==> src/rtl/multicycle_pkg.sv <==
// Shared encodings for the multicycle controller: FSM states, opcodes and datapath select values.
package multicycle_pkg;

  typedef enum logic [3:0] {
    S_IDLE   = 4'd0,
    S_FETCH  = 4'd1,
    S_DECODE = 4'd2,
    S_MEMADR = 4'd3,
    S_MEMRD  = 4'd4,
    S_MEMWB  = 4'd5,
    S_MEMWR  = 4'd6,
    S_EXEC   = 4'd7,
    S_ALUWB  = 4'd8,
    S_ADDIEX = 4'd9,
    S_ADDIWB = 4'd10,
    S_BRANCH = 4'd11,
    S_JUMP   = 4'd12,
    S_HALT   = 4'd13
  } state_t;

  localparam logic [5:0] OP_RTYPE = 6'b000000;
  localparam logic [5:0] OP_LW    = 6'b100011;
  localparam logic [5:0] OP_SW    = 6'b101011;
  localparam logic [5:0] OP_ADDI  = 6'b001000;
  localparam logic [5:0] OP_BEQ   = 6'b000100;
  localparam logic [5:0] OP_J     = 6'b000010;

  localparam logic [1:0] SRCB_REG     = 2'b00;
  localparam logic [1:0] SRCB_FOUR    = 2'b01;
  localparam logic [1:0] SRCB_IMM     = 2'b10;
  localparam logic [1:0] SRCB_IMM_SH2 = 2'b11;

  localparam logic [1:0] ALUOP_ADD   = 2'b00;
  localparam logic [1:0] ALUOP_SUB   = 2'b01;
  localparam logic [1:0] ALUOP_FUNCT = 2'b10;

  localparam logic [1:0] PCSRC_ALU    = 2'b00;
  localparam logic [1:0] PCSRC_ALUOUT = 2'b01;
  localparam logic [1:0] PCSRC_JUMP   = 2'b10;

  // States that wait on mem_ready_i and are guarded by the timeout counter.
  function automatic logic is_mem_state(input state_t s);
    return (s == S_FETCH) || (s == S_MEMRD) || (s == S_MEMWR);
  endfunction

endpackage

==> src/rtl/mem_wait_timer.sv <==
// Counts stall cycles of one memory access; flags the cycle in which the wait limit is reached.
module mem_wait_timer #(
  parameter int MEM_TIMEOUT = 16
) (
  input  logic clk,
  input  logic rst,
  input  logic clear,
  input  logic count,
  output logic timeout
);

  localparam int W = $clog2(MEM_TIMEOUT + 1);

  logic [W-1:0] cnt;

  always_ff @(posedge clk) begin
    if (rst || clear) begin
      cnt <= '0;
    end else if (count) begin
      cnt <= cnt + 1'b1;
    end
  end

  // The stalled cycle that would bring the count up to the limit is the timeout cycle.
  assign timeout = count && (cnt == W'(MEM_TIMEOUT - 1));

endmodule

==> src/rtl/multicycle_control.sv <==
// Multicycle MIPS-style control FSM: state-decoded datapath strobes, memory wait timeout, sticky error.
module multicycle_control
  import multicycle_pkg::*;
#(
  parameter int MEM_TIMEOUT = 16
) (
  input  logic       clk_i,
  input  logic       rst_i,
  input  logic       start_i,
  input  logic [5:0] Op_i,
  input  logic       mem_ready_i,
  output logic       PCWrite_o,
  output logic       PCWriteCond_o,
  output logic       IorD_o,
  output logic       MemRead_o,
  output logic       MemWrite_o,
  output logic       IRWrite_o,
  output logic       MemtoReg_o,
  output logic       RegDst_o,
  output logic       RegWrite_o,
  output logic       ALUSrcA_o,
  output logic [1:0] ALUSrcB_o,
  output logic [1:0] ALUOp_o,
  output logic [1:0] PCSource_o,
  output logic       inst_done_o,
  output logic       error_o,
  output logic [3:0] state_o
);

  state_t state;
  logic   error_q;
  logic   wait_cnt_en;
  logic   wait_timeout;

  // Any cycle that is not a stalled memory cycle resets the count, so each access starts from zero.
  assign wait_cnt_en = is_mem_state(state) && !mem_ready_i;

  mem_wait_timer #(.MEM_TIMEOUT(MEM_TIMEOUT)) u_timer (
    .clk     (clk_i),
    .rst     (rst_i),
    .clear   (!wait_cnt_en),
    .count   (wait_cnt_en),
    .timeout (wait_timeout)
  );

  always_ff @(posedge clk_i) begin
    if (rst_i) begin
      state   <= S_IDLE;
      error_q <= 1'b0;
    end else begin
      case (state)
        S_IDLE:   if (start_i) state <= S_FETCH;
        S_FETCH: begin
          if (mem_ready_i) begin
            state <= S_DECODE;
          end else if (wait_timeout) begin
            state   <= S_HALT;
            error_q <= 1'b1;
          end
        end
        S_DECODE: begin
          case (Op_i)
            OP_LW, OP_SW: state <= S_MEMADR;
            OP_RTYPE:     state <= S_EXEC;
            OP_ADDI:      state <= S_ADDIEX;
            OP_BEQ:       state <= S_BRANCH;
            OP_J:         state <= S_JUMP;
            default: begin
              state   <= S_HALT;
              error_q <= 1'b1;
            end
          endcase
        end
        S_MEMADR: state <= (Op_i == OP_SW) ? S_MEMWR : S_MEMRD;
        S_MEMRD: begin
          if (mem_ready_i) begin
            state <= S_MEMWB;
          end else if (wait_timeout) begin
            state   <= S_HALT;
            error_q <= 1'b1;
          end
        end
        S_MEMWR: begin
          if (mem_ready_i) begin
            state <= start_i ? S_FETCH : S_IDLE;
          end else if (wait_timeout) begin
            state   <= S_HALT;
            error_q <= 1'b1;
          end
        end
        S_EXEC:   state <= S_ALUWB;
        S_ADDIEX: state <= S_ADDIWB;
        S_MEMWB, S_ALUWB, S_ADDIWB, S_BRANCH, S_JUMP:
          state <= start_i ? S_FETCH : S_IDLE;
        S_HALT:   state <= S_HALT;
        default: begin
          state   <= S_HALT;
          error_q <= 1'b1;
        end
      endcase
    end
  end

  always_comb begin
    PCWrite_o     = 1'b0;
    PCWriteCond_o = 1'b0;
    IorD_o        = 1'b0;
    MemRead_o     = 1'b0;
    MemWrite_o    = 1'b0;
    IRWrite_o     = 1'b0;
    MemtoReg_o    = 1'b0;
    RegDst_o      = 1'b0;
    RegWrite_o    = 1'b0;
    ALUSrcA_o     = 1'b0;
    ALUSrcB_o     = SRCB_REG;
    ALUOp_o       = ALUOP_ADD;
    PCSource_o    = PCSRC_ALU;
    inst_done_o   = 1'b0;
    case (state)
      S_FETCH: begin
        MemRead_o = 1'b1;
        ALUSrcB_o = SRCB_FOUR;
        IRWrite_o = mem_ready_i;
        PCWrite_o = mem_ready_i;
      end
      S_DECODE: ALUSrcB_o = SRCB_IMM_SH2;
      S_MEMADR, S_ADDIEX: begin
        ALUSrcA_o = 1'b1;
        ALUSrcB_o = SRCB_IMM;
      end
      S_MEMRD: begin
        MemRead_o = 1'b1;
        IorD_o    = 1'b1;
      end
      S_MEMWB: begin
        RegWrite_o  = 1'b1;
        MemtoReg_o  = 1'b1;
        inst_done_o = 1'b1;
      end
      S_MEMWR: begin
        MemWrite_o  = 1'b1;
        IorD_o      = 1'b1;
        inst_done_o = mem_ready_i;
      end
      S_EXEC: begin
        ALUSrcA_o = 1'b1;
        ALUOp_o   = ALUOP_FUNCT;
      end
      S_ALUWB: begin
        RegWrite_o  = 1'b1;
        RegDst_o    = 1'b1;
        inst_done_o = 1'b1;
      end
      S_ADDIWB: begin
        RegWrite_o  = 1'b1;
        inst_done_o = 1'b1;
      end
      S_BRANCH: begin
        ALUSrcA_o     = 1'b1;
        ALUOp_o       = ALUOP_SUB;
        PCWriteCond_o = 1'b1;
        PCSource_o    = PCSRC_ALUOUT;
        inst_done_o   = 1'b1;
      end
      S_JUMP: begin
        PCWrite_o   = 1'b1;
        PCSource_o  = PCSRC_JUMP;
        inst_done_o = 1'b1;
      end
      default: ;
    endcase
  end

  assign error_o = error_q;
  assign state_o = state;

endmodule
==> config.mk <==
export PLATFORM = ihp-sg13g2
export DESIGN_NAME = multicycle_control
export DESIGN_NICKNAME = d
export VERILOG_FILES = /design/src/rtl/multicycle_pkg.sv /design/src/rtl/mem_wait_timer.sv /design/src/rtl/multicycle_control.sv
export SDC_FILE = /design/constraint.sdc
export NUM_CORES = 1
export LEC_CHECK = 0
export ABC_CLOCK_PERIOD_IN_PS = 900
export BUFFER_PORTS_ARGS = -buffer_cell sg13g2_buf_2
export CORE_AREA = 18 18 81 84
export CTS_BUF_LIST = sg13g2_buf_8
export CTS_CLUSTER_SIZE = 6
export DETAILED_ROUTE_END_ITERATION = 8
export DIE_AREA = 0 0 99 102
export PLACE_DENSITY = 0.71
export SYNTH_ARGS = -nofsm -noshare
export SYNTH_HDL_FRONTEND = slang
export SYNTH_SLANG_ARGS = --single-unit
==> constraint.sdc <==
create_clock -name clk_i -period 0.9 [get_ports clk_i]
set_input_delay 0.045 -clock clk_i [delete_from_list [all_inputs] [get_ports clk_i]]
set_output_delay 0.045 -clock clk_i [all_outputs]
set_load 0.05 [all_outputs]
==> results of run 1 <==
==> sequential cells by signal (all words and copies together) (netlist names) <==
signal	flops
error_o	1
state_o	4
u_timer.cnt	5
==> layer usage <==
metal	track usage	part of all wire
Metal5	0	0
Metal3	0.0877	0.42
Metal2	0.149	0.51
Metal4	0.00188	0.065
==> worst max path at each step <==
stage	from	end	slack [ns]	cells past startpoint
6_report	state_o[1]	inst_done_o	-0.06	6
3_5_place_dp	state_o[1]	state_o[0]	-0.02	5
4_1_cts	state_o[1]	inst_done_o	-0.04	6
5_1_grt	state_o[1]	inst_done_o	-0.13	6
2_1_floorplan	state_o[1]	PCWrite_o	-0.13	3
3_3_place_gp	state_o[1]	state_o[2]	0.01	5
==> critical path: stages, from the launching register on <==
cell and delay, ns:
dfrbpq_2 0.21, buf_8 0.08, nor2b_2 0.04, buf_1 0.08, a21o_1 0.13, o21ai_1 0.10
buf_4 0.15
==> metrics by stage <==
stage	hold WS (ns)	setup WS, ns	setup TNS (ns)	cell area [um2]	util
2_1_floorplan	0.170	-0.131	-0.547	1720	-
3_3_place_gp	0.269	0.00994	0	2140	0.533
3_5_place_dp	0.272	-0.0217	-0.0416	2140	0.533
4_1_cts	0.136	-0.0426	-0.187	2370	0.591
5_1_grt	0.167	-0.126	-0.846	2600	0.648
6_report	0.137	-0.0628	-0.200	2600	0.648
==> final cells by class <==
type / count / share of cell area
clock inverter: 1 / 0.00209
timing repair buffer: 69 / 0.312
tie: 10 / 0.0279
multi-input combinational: 103 / 0.426
inverter: 4 / 0.0112
clock buffer: 3 / 0.0272
sequential: 10 / 0.194
==> cells in the final DEF, fill, tap and decap left out <==
cell type	synthesis	layout
buf_8	1	15
a21oi_1	14	7
nor2b_1	4	2
a21oi_2	0	7
a22oi_1	4	4
inv_4	0	1
nand2_1	13	7
a21o_1	3	3
or2_1	8	5
buf_2	0	23
nand3_1	3	3
xnor2_1	2	2
and2_1	3	3
a221oi_1	2	2
nor3_2	1	6
nor2_2	1	8
dfrbpq_2	0	8
nand2_2	0	6
inv_2	0	1
nor2b_2	0	2
buf_4	0	10
nor3_1	6	1
tiehi	1	10
xor2_1	2	2
nand4_1	3	3
and3_1	1	1
nand3b_1	1	1
buf_1	4	24
or4_1	2	2
o21ai_1	9	9
nand2b_1	3	3
or2_2	0	3
inv_1	4	3
dfrbpq_1	10	2
mux2_1	1	1
nor2_1	17	10
==> power by group <==
group | switching, mW | internal [mW] | total, mW
registers | 0.00906 | 0.621 | 0.630
clock network | 0.119 | 0.249 | 0.367
logic | 0.191 | 0.146 | 0.337
total | 0.319 | 1.02 | 1.34
==> cells by family after synthesis <==
group,share of synthesized area
multiplexers,0.0118
other,0.00470
XOR/XNOR,0.0376
AO/OA/AOI/OAI,0.207
flip-flops,0.317
buffers and inverters,0.0482
AND/OR/NAND/NOR,0.374
==> repair_timing <==
item / in CTS / in global routing
gates resized for setup: 21 / 30
cloned: 0 / 0
setup buffers: 4 / 5
setup endpoints to repair: 16 / 20
pin swaps: 7 / 14
==> results_dict.tcl, run 1 <==
set metrics [dict create \
    io_pins 32 \
    n_antenna_cell 0 \
    dp_hpwl_um 3230 \
    fp.dieArea_um2 10100 \
    synth.top_cells.by_area "dfrbpq_1 (32%), a21oi_1 (8.2%), nor2_1 (8.0%)" \
    critPathRequiredTime_ns 0.85 \
    drt-wirelength-per-cell_um 21.7 \
    grt.total_usage 0.0580 \
    cp_max_fo 5 \
    final_antenna_net_count 0 \
    cts_buffers 3 \
    hold_buffers 0 \
    min_period_over_period 1.07 \
    routedLengthmetal2_um 2210 \
    place_inst 187 \
    critPathLaunchType "flop" \
    wl_um 4330 \
    clockBufferDepth 2 \
    rrSetupSlack_ns -0.05 \
    wl_metal3_um 1840 \
    vias 1103 \
    firstDrtPassIters 5 \
    synth_top_area_share 0.317 \
    power.total_mw 1.34 \
    fin_cells 200 \
    worst_ir_drop_vdd_mv 8.79 \
    grt_overflow 0 \
    end_kind "primary output" \
    synth_common_cells "nor2_1 (17), a21oi_1 (14), nand2_1 (13)" \
    fillers 217 \
    synth_area_um2 1540 \
    clk_latency_ns 0.12 \
    maxCapViolCount 0 \
    skew_ns 0.000353 \
    route.metal4.wl_um 283 \
    port-buffer-count 31 \
    die_h_um 102 \
    setup_slack_ns -0.0628 \
    synthCells 123 \
    rows 17 \
    min_from "rst_i" \
    final-seq-area_um2 504 \
    coreArea_um2 4010 \
    r2r_end "state_o[3]" \
    num_tap_cells 0 \
    synthFlopType "dfrbpq_1" \
    p_leak_nw 110 \
    syn_to_final_growth_pct 68.4 \
    maxSlewViolCount 0 \
    htree_levels 1 \
    grt_pass1_wl_um 6460 \
    syn_avg_cell_area_um2 12.6 \
    violations "negative setup slack" \
    crit_arrival_ns 0.92 \
    start_util 0.385 \
    fin_crit_ns 0.963 \
    viasPerCell 5.52 \
    max_freq_mhz 1040 \
    hold_depth 3 \
    clock-sinks 10 \
    power.density_nw_per_um2 514 \
    r2r.worst_path.cells 6 \
    synth_cell_types 27 \
    clk_pin_slew_ns 0.03 \
    grt_setup_unrepaired "yes" \
    root_buffer "buf_8" \
    ys_seq_area_frac 0.317 \
    r2r_start "state_o[0]" \
    multi_input_area_um2 1110 \
    drive_above_1_share 0.450 \
    place.gp.congestion 0.466 \
    holdPathEnd "error_o" \
    drv_fanout 0 \
    max_slew_margin 0.945 \
    grt_max_degree 9 \
    layout.nets 211 \
    setup_viol 8 \
    tritoncts "built" \
    drtIter0Drc 173 \
    drc 0 \
    die_x_um 99 \
    synth_most_common_cell "nor2_1" \
    synth_top_area_cell "dfrbpq_1" \
    ys_seq_elements 10 \
    critPathKind "reg -> out" \
    status "finished, violations left" \
    antenna_found_initial 0 \
    grt_pass1_vias 1040 \
    synth_warnings 1 \
    hold_viol_final 0 \
    worst_slew_pin_slew_ns 0.137 \
    hold_class "in -> reg" \
]
Note: power is estimated with default switching activity, not from simulation.
==> inputs of run 2 (changes only) <==
--- a/config.mk
+++ b/config.mk
@@ -12,7 +12,7 @@
 export CTS_CLUSTER_SIZE = 6
 export DETAILED_ROUTE_END_ITERATION = 8
 export DIE_AREA = 0 0 99 102
-export PLACE_DENSITY = 0.71
+export PLACE_DENSITY_LB_ADDON = 0.08
 export SYNTH_ARGS = -nofsm -noshare
 export SYNTH_HDL_FRONTEND = slang
 export SYNTH_SLANG_ARGS = --single-unit
==> run 2 against run 1 <==
  * The flow still finishes with violations (negative setup slack)
  * Core utilization rose by 1.2 points
  * Cell area rose by 1.8%
  * Sequential power barely moved
  * Critical path depth fell by 1
  * Register-to-register slack improved by 0.02 ns
  * Global-route usage did not move
  * Fmax rose by 0.28%
  * Non-clock buffer count rose by 9
  * Critical endpoint is now PCWrite_o
  * Largest cell class unchanged
==> results_dict.tcl, run 2 (synthesized netlist as in run 1, its figures left out) <==
set metrics [dict create \
    holdPathEnd "error_o" \
    r2r.worst_path.cells 6 \
    final_common_cell "buf_1" \
    swShare 0.239 \
    htree_levels 1 \
    drt-wirelength-per-cell_um 20.6 \
    hold_buffers 0 \
    power_frac_clock 0.274 \
    antenna_found_initial 0 \
    routedLengthmetal2_um 2480 \
    worst_slew_pin_slew_ns 0.129 \
    setup_viol 11 \
    place_area_um2 2150 \
    power.density_nw_per_um2 506 \
    rrSetupSlack_ns -0.03 \
    critPathLaunchType "flop" \
    port-buffer-count 31 \
    syn_to_final_growth_pct 71.4 \
    start_util 0.385 \
    dp_hpwl_um 3330 \
    firstDrtPassIters 4 \
    cts_buffers 3 \
    drive_above_1_share 0.431 \
    cp_max_fo 6 \
    grt_pass1_vias 1124 \
    clk_pin_slew_ns 0.03 \
    power.total_mw 1.34 \
    die_h_um 102 \
    io_pins 32 \
    switching_power_mw 0.321 \
    largest-register "u_timer.cnt" \
    r2r_start "state_o[0]" \
    drv_fanout 0 \
    p_leak_nw 110 \
    grt_setup_unrepaired "yes" \
    fin_cells 209 \
    final_cell_area_um2 2650 \
    layout.nets 220 \
    wl_metal3_um 1660 \
    critPathKind "reg -> out" \
    min_period_over_period 1.07 \
    crit_arrival_ns 0.92 \
    setup_tns_ns -0.367 \
    min_from "rst_i" \
    tritoncts "built" \
    grt_pass1_wl_um 6700 \
    maxCapViolCount 0 \
    die_x_um 99 \
    end_kind "primary output" \
    fin_crit_ns 0.960 \
    rows 17 \
    n_antenna_cell 0 \
    grt_overflow 0 \
    largest_reg_flops 5 \
    hold_class "in -> reg" \
    viasPerCell 5.50 \
    p_seq_frac 0.471 \
    hold_viol_final 0 \
    final_antenna_net_count 0 \
    hold_depth 3 \
    max_freq_mhz 1040 \
    wl_um 4300 \
    grt.total_usage 0.0580 \
    clock-sinks 10 \
    r2r_end "state_o[3]" \
    skew_ns 0.00465 \
    drc 0 \
    violations "negative setup slack" \
    worst_ir_drop_vdd_mv 5.34 \
    max_slew_margin 0.948 \
    place_inst 187 \
    utilization 0.660 \
    critPathRequiredTime_ns 0.85 \
    num_tap_cells 0 \
    drtIter0Drc 88 \
    clk_latency_ns 0.13 \
    maxSlewViolCount 0 \
    mostFrequentLayoutCells "buf_1 (34), buf_2 (25), buf_8 (16), tiehi (10)" \
    status "finished, violations left" \
    grt_max_degree 9 \
    power_frac_comb 0.255 \
    vias 1149 \
    place.gp.congestion 0.466 \
    p_int_mw 1.02 \
    route.metal4.wl_um 157 \
    highest_layer "Metal4" \
    coreArea_um2 4010 \
    setup_slack_ns -0.0601 \
    fp.dieArea_um2 10100 \
    root_buffer "buf_8" \
    clockBufferDepth 2 \
]
==> run 2: changes by cell type in the layout (fill, tap and decap cells not counted), sizes merged <==
cell and change:
buf +9
==> run 2: how the worst max path moves through the flow <==
stage / slack [ns] / to / from / depth (start not counted)
finish: -0.06 / PCWrite_o / state_o[0] / 5
global route: -0.12 / ALUSrcB_o[1] / state_o[0] / 6
CTS: -0.06 / inst_done_o / state_o[1] / 6
detailed placement: -0.02 / state_o[0] / state_o[1] / 5
global placement: -0.0006 / state_o[0] / state_o[1] / 5
floorplan: -0.13 / PCWrite_o / state_o[1] / 3
==> run 2: power by group through the flow <==
stage / sequential, mW / clock [mW] / combinational (mW)
after floorplan: 0.650 / 0 / 0.153
after global placement: 0.634 / 0 / 0.265
after detailed placement: 0.635 / 0 / 0.267
after CTS: 0.630 / 0.374 / 0.292
after global routing: 0.632 / 0.400 / 0.368
final: 0.631 / 0.367 / 0.342
==> run 2: metrics by stage <==
stage / setup WS (ns) / hold slack, ns
after CTS: -0.0581 / 0.139
final: -0.0601 / 0.138
after global placement: -0.000580 / 0.266
after floorplan: -0.131 / 0.170
after detailed placement: -0.0175 / 0.272
after global routing: -0.119 / 0.166
==> run 2: worst max-delay path, stage by stage (launching register included) <==
cell and delay (ns):
dfrbpq_2 0.21, buf_1 0.08, or2_2 0.16, nor3_2 0.12, or2_2 0.13, buf_8 0.09
==> run 2: final cells by class <==
type	instances	area, um2
clock inverters	1	5.44
flip-flops and latches	10	504
multi-input cells	103	1100
clock buffers	3	70.8
tie cells	10	72.6
inverters	4	29.0
fillers	206	1360
repair buffers	78	867
==> run 2: layer usage <==
layer | vias to the layer above | global-route usage
Metal1 | 600 | -
Metal2 | 518 | 0.154
Metal3 | 31 | 0.0836
Metal4 | 0 | 0.00188
Metal5 | - | 0
==> run 2: repair_timing <==
| action | CTS | global route |
|---|---|---|
| setup buffers | 9 | 10 |
| pin swaps | 4 | 19 |
| endpoints found under the setup margin | 18 | 27 |
| gates resized for setup | 19 | 39 |
| cloned | 0 | 0 |
==> inputs of run 3 (changes only) <==
--- a/config.mk
+++ b/config.mk
@@ -5,7 +5,7 @@
 export SDC_FILE = /design/constraint.sdc
 export NUM_CORES = 1
 export LEC_CHECK = 0
-export ABC_CLOCK_PERIOD_IN_PS = 900
+export ABC_CLOCK_PERIOD_IN_PS = 1000
 export BUFFER_PORTS_ARGS = -buffer_cell sg13g2_buf_2
 export CORE_AREA = 18 18 81 84
 export CTS_BUF_LIST = sg13g2_buf_8
@@ -13,6 +13,8 @@
 export DETAILED_ROUTE_END_ITERATION = 8
 export DIE_AREA = 0 0 99 102
 export PLACE_DENSITY_LB_ADDON = 0.08
+export SETUP_SLACK_MARGIN = 0.05
+export SKIP_LAST_GASP = 1
 export SYNTH_ARGS = -nofsm -noshare
 export SYNTH_HDL_FRONTEND = slang
 export SYNTH_SLANG_ARGS = --single-unit
==> constraint.sdc (replaced) <==
create_clock -name clk_i -period 1 [get_ports clk_i]
set_input_delay 0.05 -clock clk_i [delete_from_list [all_inputs] [get_ports clk_i]]
set_output_delay 0.05 -clock clk_i [all_outputs]
set_load 0.05 [all_outputs]
==> run 3 against run 2 <==
  * The run now ends clean
  * Cell area down 12%
  * Count of clock-buffer cells in the layout unchanged
  * Hold slack better by 0.0038 ns
  * Combinational power down 25%
  * Sequential power down 10%
  * Clock skew down 0.0041 ns
  * Critical path type unchanged
  * Largest power group unchanged
  * Highest routed layer unchanged
==> results_dict.tcl, run 3 (synthesized netlist as in run 1, its figures left out) <==
set metrics [dict create \
    final_antenna_net_count 0 \
    fp.dieArea_um2 10100 \
    antenna_found_initial 0 \
    grt_pass1_vias 1019 \
    drtIter0Drc 77 \
    hold_viol_final 0 \
    largest_reg_flops 5 \
    cp_max_fo 8 \
    drive_above_1_share 0.365 \
    setup_tns_ns 0 \
    vias 1085 \
    power.density_nw_per_um2 496 \
    maxCapViolCount 0 \
    n_antenna_cell 0 \
    min_period_over_period 0.949 \
    status "complete, no violations" \
    drv_fanout 0 \
    clock-sinks 10 \
    power_frac_clock 0.285 \
    max_slew_margin 0.903 \
    firstDrtPassIters 4 \
    grt_setup_unrepaired "yes" \
    cts_buffers 3 \
    place_inst 171 \
    crit_arrival_ns 0.90 \
    critPathKind "reg -> out" \
    drt-wirelength-per-cell_um 21.2 \
    tritoncts "built" \
    setup_slack_ns 0.0506 \
    clk_pin_slew_ns 0.03 \
    viasPerCell 5.65 \
    rows 17 \
    coreArea_um2 4010 \
    pre_cts_slack_ns 0.0188 \
    cp-startpoint "state_o[1]" \
    worst_ir_drop_vdd_mv 6.25 \
    power.total_mw 1.15 \
    place.gp.congestion 0.459 \
    hold_class "in -> reg" \
    max_freq_mhz 1050 \
    num_tap_cells 0 \
    fillers 232 \
    syn_to_final_growth_pct 50.9 \
    fin_crit_ns 0.949 \
    clockBufferDepth 2 \
    worst_slew_pin_slew_ns 0.242 \
    layout.nets 203 \
    end_kind "primary output" \
    grt_overflow 0 \
    largest-register "u_timer.cnt" \
    htree_levels 1 \
    dp_hpwl_um 3210 \
    utilization 0.581 \
    rrSetupSlack_ns 0.08 \
    drc 0 \
    cp-endpoint "inst_done_o" \
    p_seq_frac 0.492 \
    holdWs_ns 0.142 \
    r2r_end "error_o" \
    place_area_um2 1980 \
    die_h_um 102 \
    switching_power_mw 0.272 \
    grt_max_degree 9 \
    grt_pass1_wl_um 6190 \
    r2r_start "state_o[0]" \
    wl_um 4060 \
    p_int_mw 0.883 \
    r2r.worst_path.cells 6 \
    maxSlewViolCount 0 \
    fin_cells 192 \
    io_pins 32 \
    die_x_um 99 \
    port-buffer-count 31 \
    final_cell_area_um2 2330 \
    critPathLaunchType "flop" \
    start_util 0.385 \
    final_common_cell "buf_2" \
    p_leak_nw 119 \
    root_buffer "buf_8" \
    clk_latency_ns 0.12 \
    setup_viol 0 \
    mostFrequentLayoutCells "buf_2 (28), buf_1 (23), nor2_1 (12), a21oi_1 (12), tiehi (10)" \
    skew_ns 0.000582 \
    power_frac_comb 0.223 \
    critPathRequiredTime_ns 0.95 \
    swShare 0.235 \
    grt.total_usage 0.0551 \
]
run 3: cell count changes in the layout (fill, tap and decap cells not counted), sizes merged:
cell | previous run | this run
buf | 81 | 64
run 3: how the worst min path moves through the flow:
stage | startpoint | to | slack [ns] | cells after the start
finish | rst_i | error_o | 0.14 | 3
global route | rst_i | error_o | 0.16 | 3
CTS | rst_i | error_o | 0.14 | 3
detailed placement | rst_i | error_o | 0.27 | 3
global placement | rst_i | error_o | 0.27 | 3
floorplan | rst_i | error_o | 0.17 | 2
run 3: area by class of cell:
type                    count  area (um2)  area share
repair buffers             61         602       0.259
tie cells                  10        72.6      0.0312
clock buffers               3        70.8      0.0304
multi-input cells         103        1050       0.450
flip-flops and latches     10         501       0.215
inverters                   4        29.0      0.0125
clock inverters             1        5.44     0.00234
run 3: critical path: stages, from the launching register on:
cell	delay, ns
dfrbpq_2	0.23
nor2b_2	0.14
a21oi_2	0.07
nor2_2	0.08
nand2_1	0.06
o21ai_1	0.05
buf_4	0.15
run 3: power by group through the flow:
stage | combinational (mW) | clock, mW | sequential [mW]
global placement | 0.218 | 0 | 0.571
finish | 0.258 | 0.329 | 0.568
detailed placement | 0.219 | 0 | 0.572
global route | 0.279 | 0.357 | 0.569
floorplan | 0.135 | 0 | 0.584
CTS | 0.228 | 0.338 | 0.568
run 3: metal layers:
layer / share of wire / wire, um / track usage / up-vias
Metal3: 0.42 / 1690 / 0.0847 / 34
Metal1: - / - / - / 565
Metal2: 0.55 / 2240 / 0.141 / 486
Metal4: 0.033 / 134 / 0 / 0
Metal5: 0 / 0 / 0 / -
run 3: what timing repair did:
item | CTS | global route
hold endpoints to repair | 0 | 0
pin swaps | 1 | 20
setup buffers | 1 | 16
resized for setup | 12 | 22
endpoints found under the setup margin | 8 | 21
hold buffers | 0 | 0
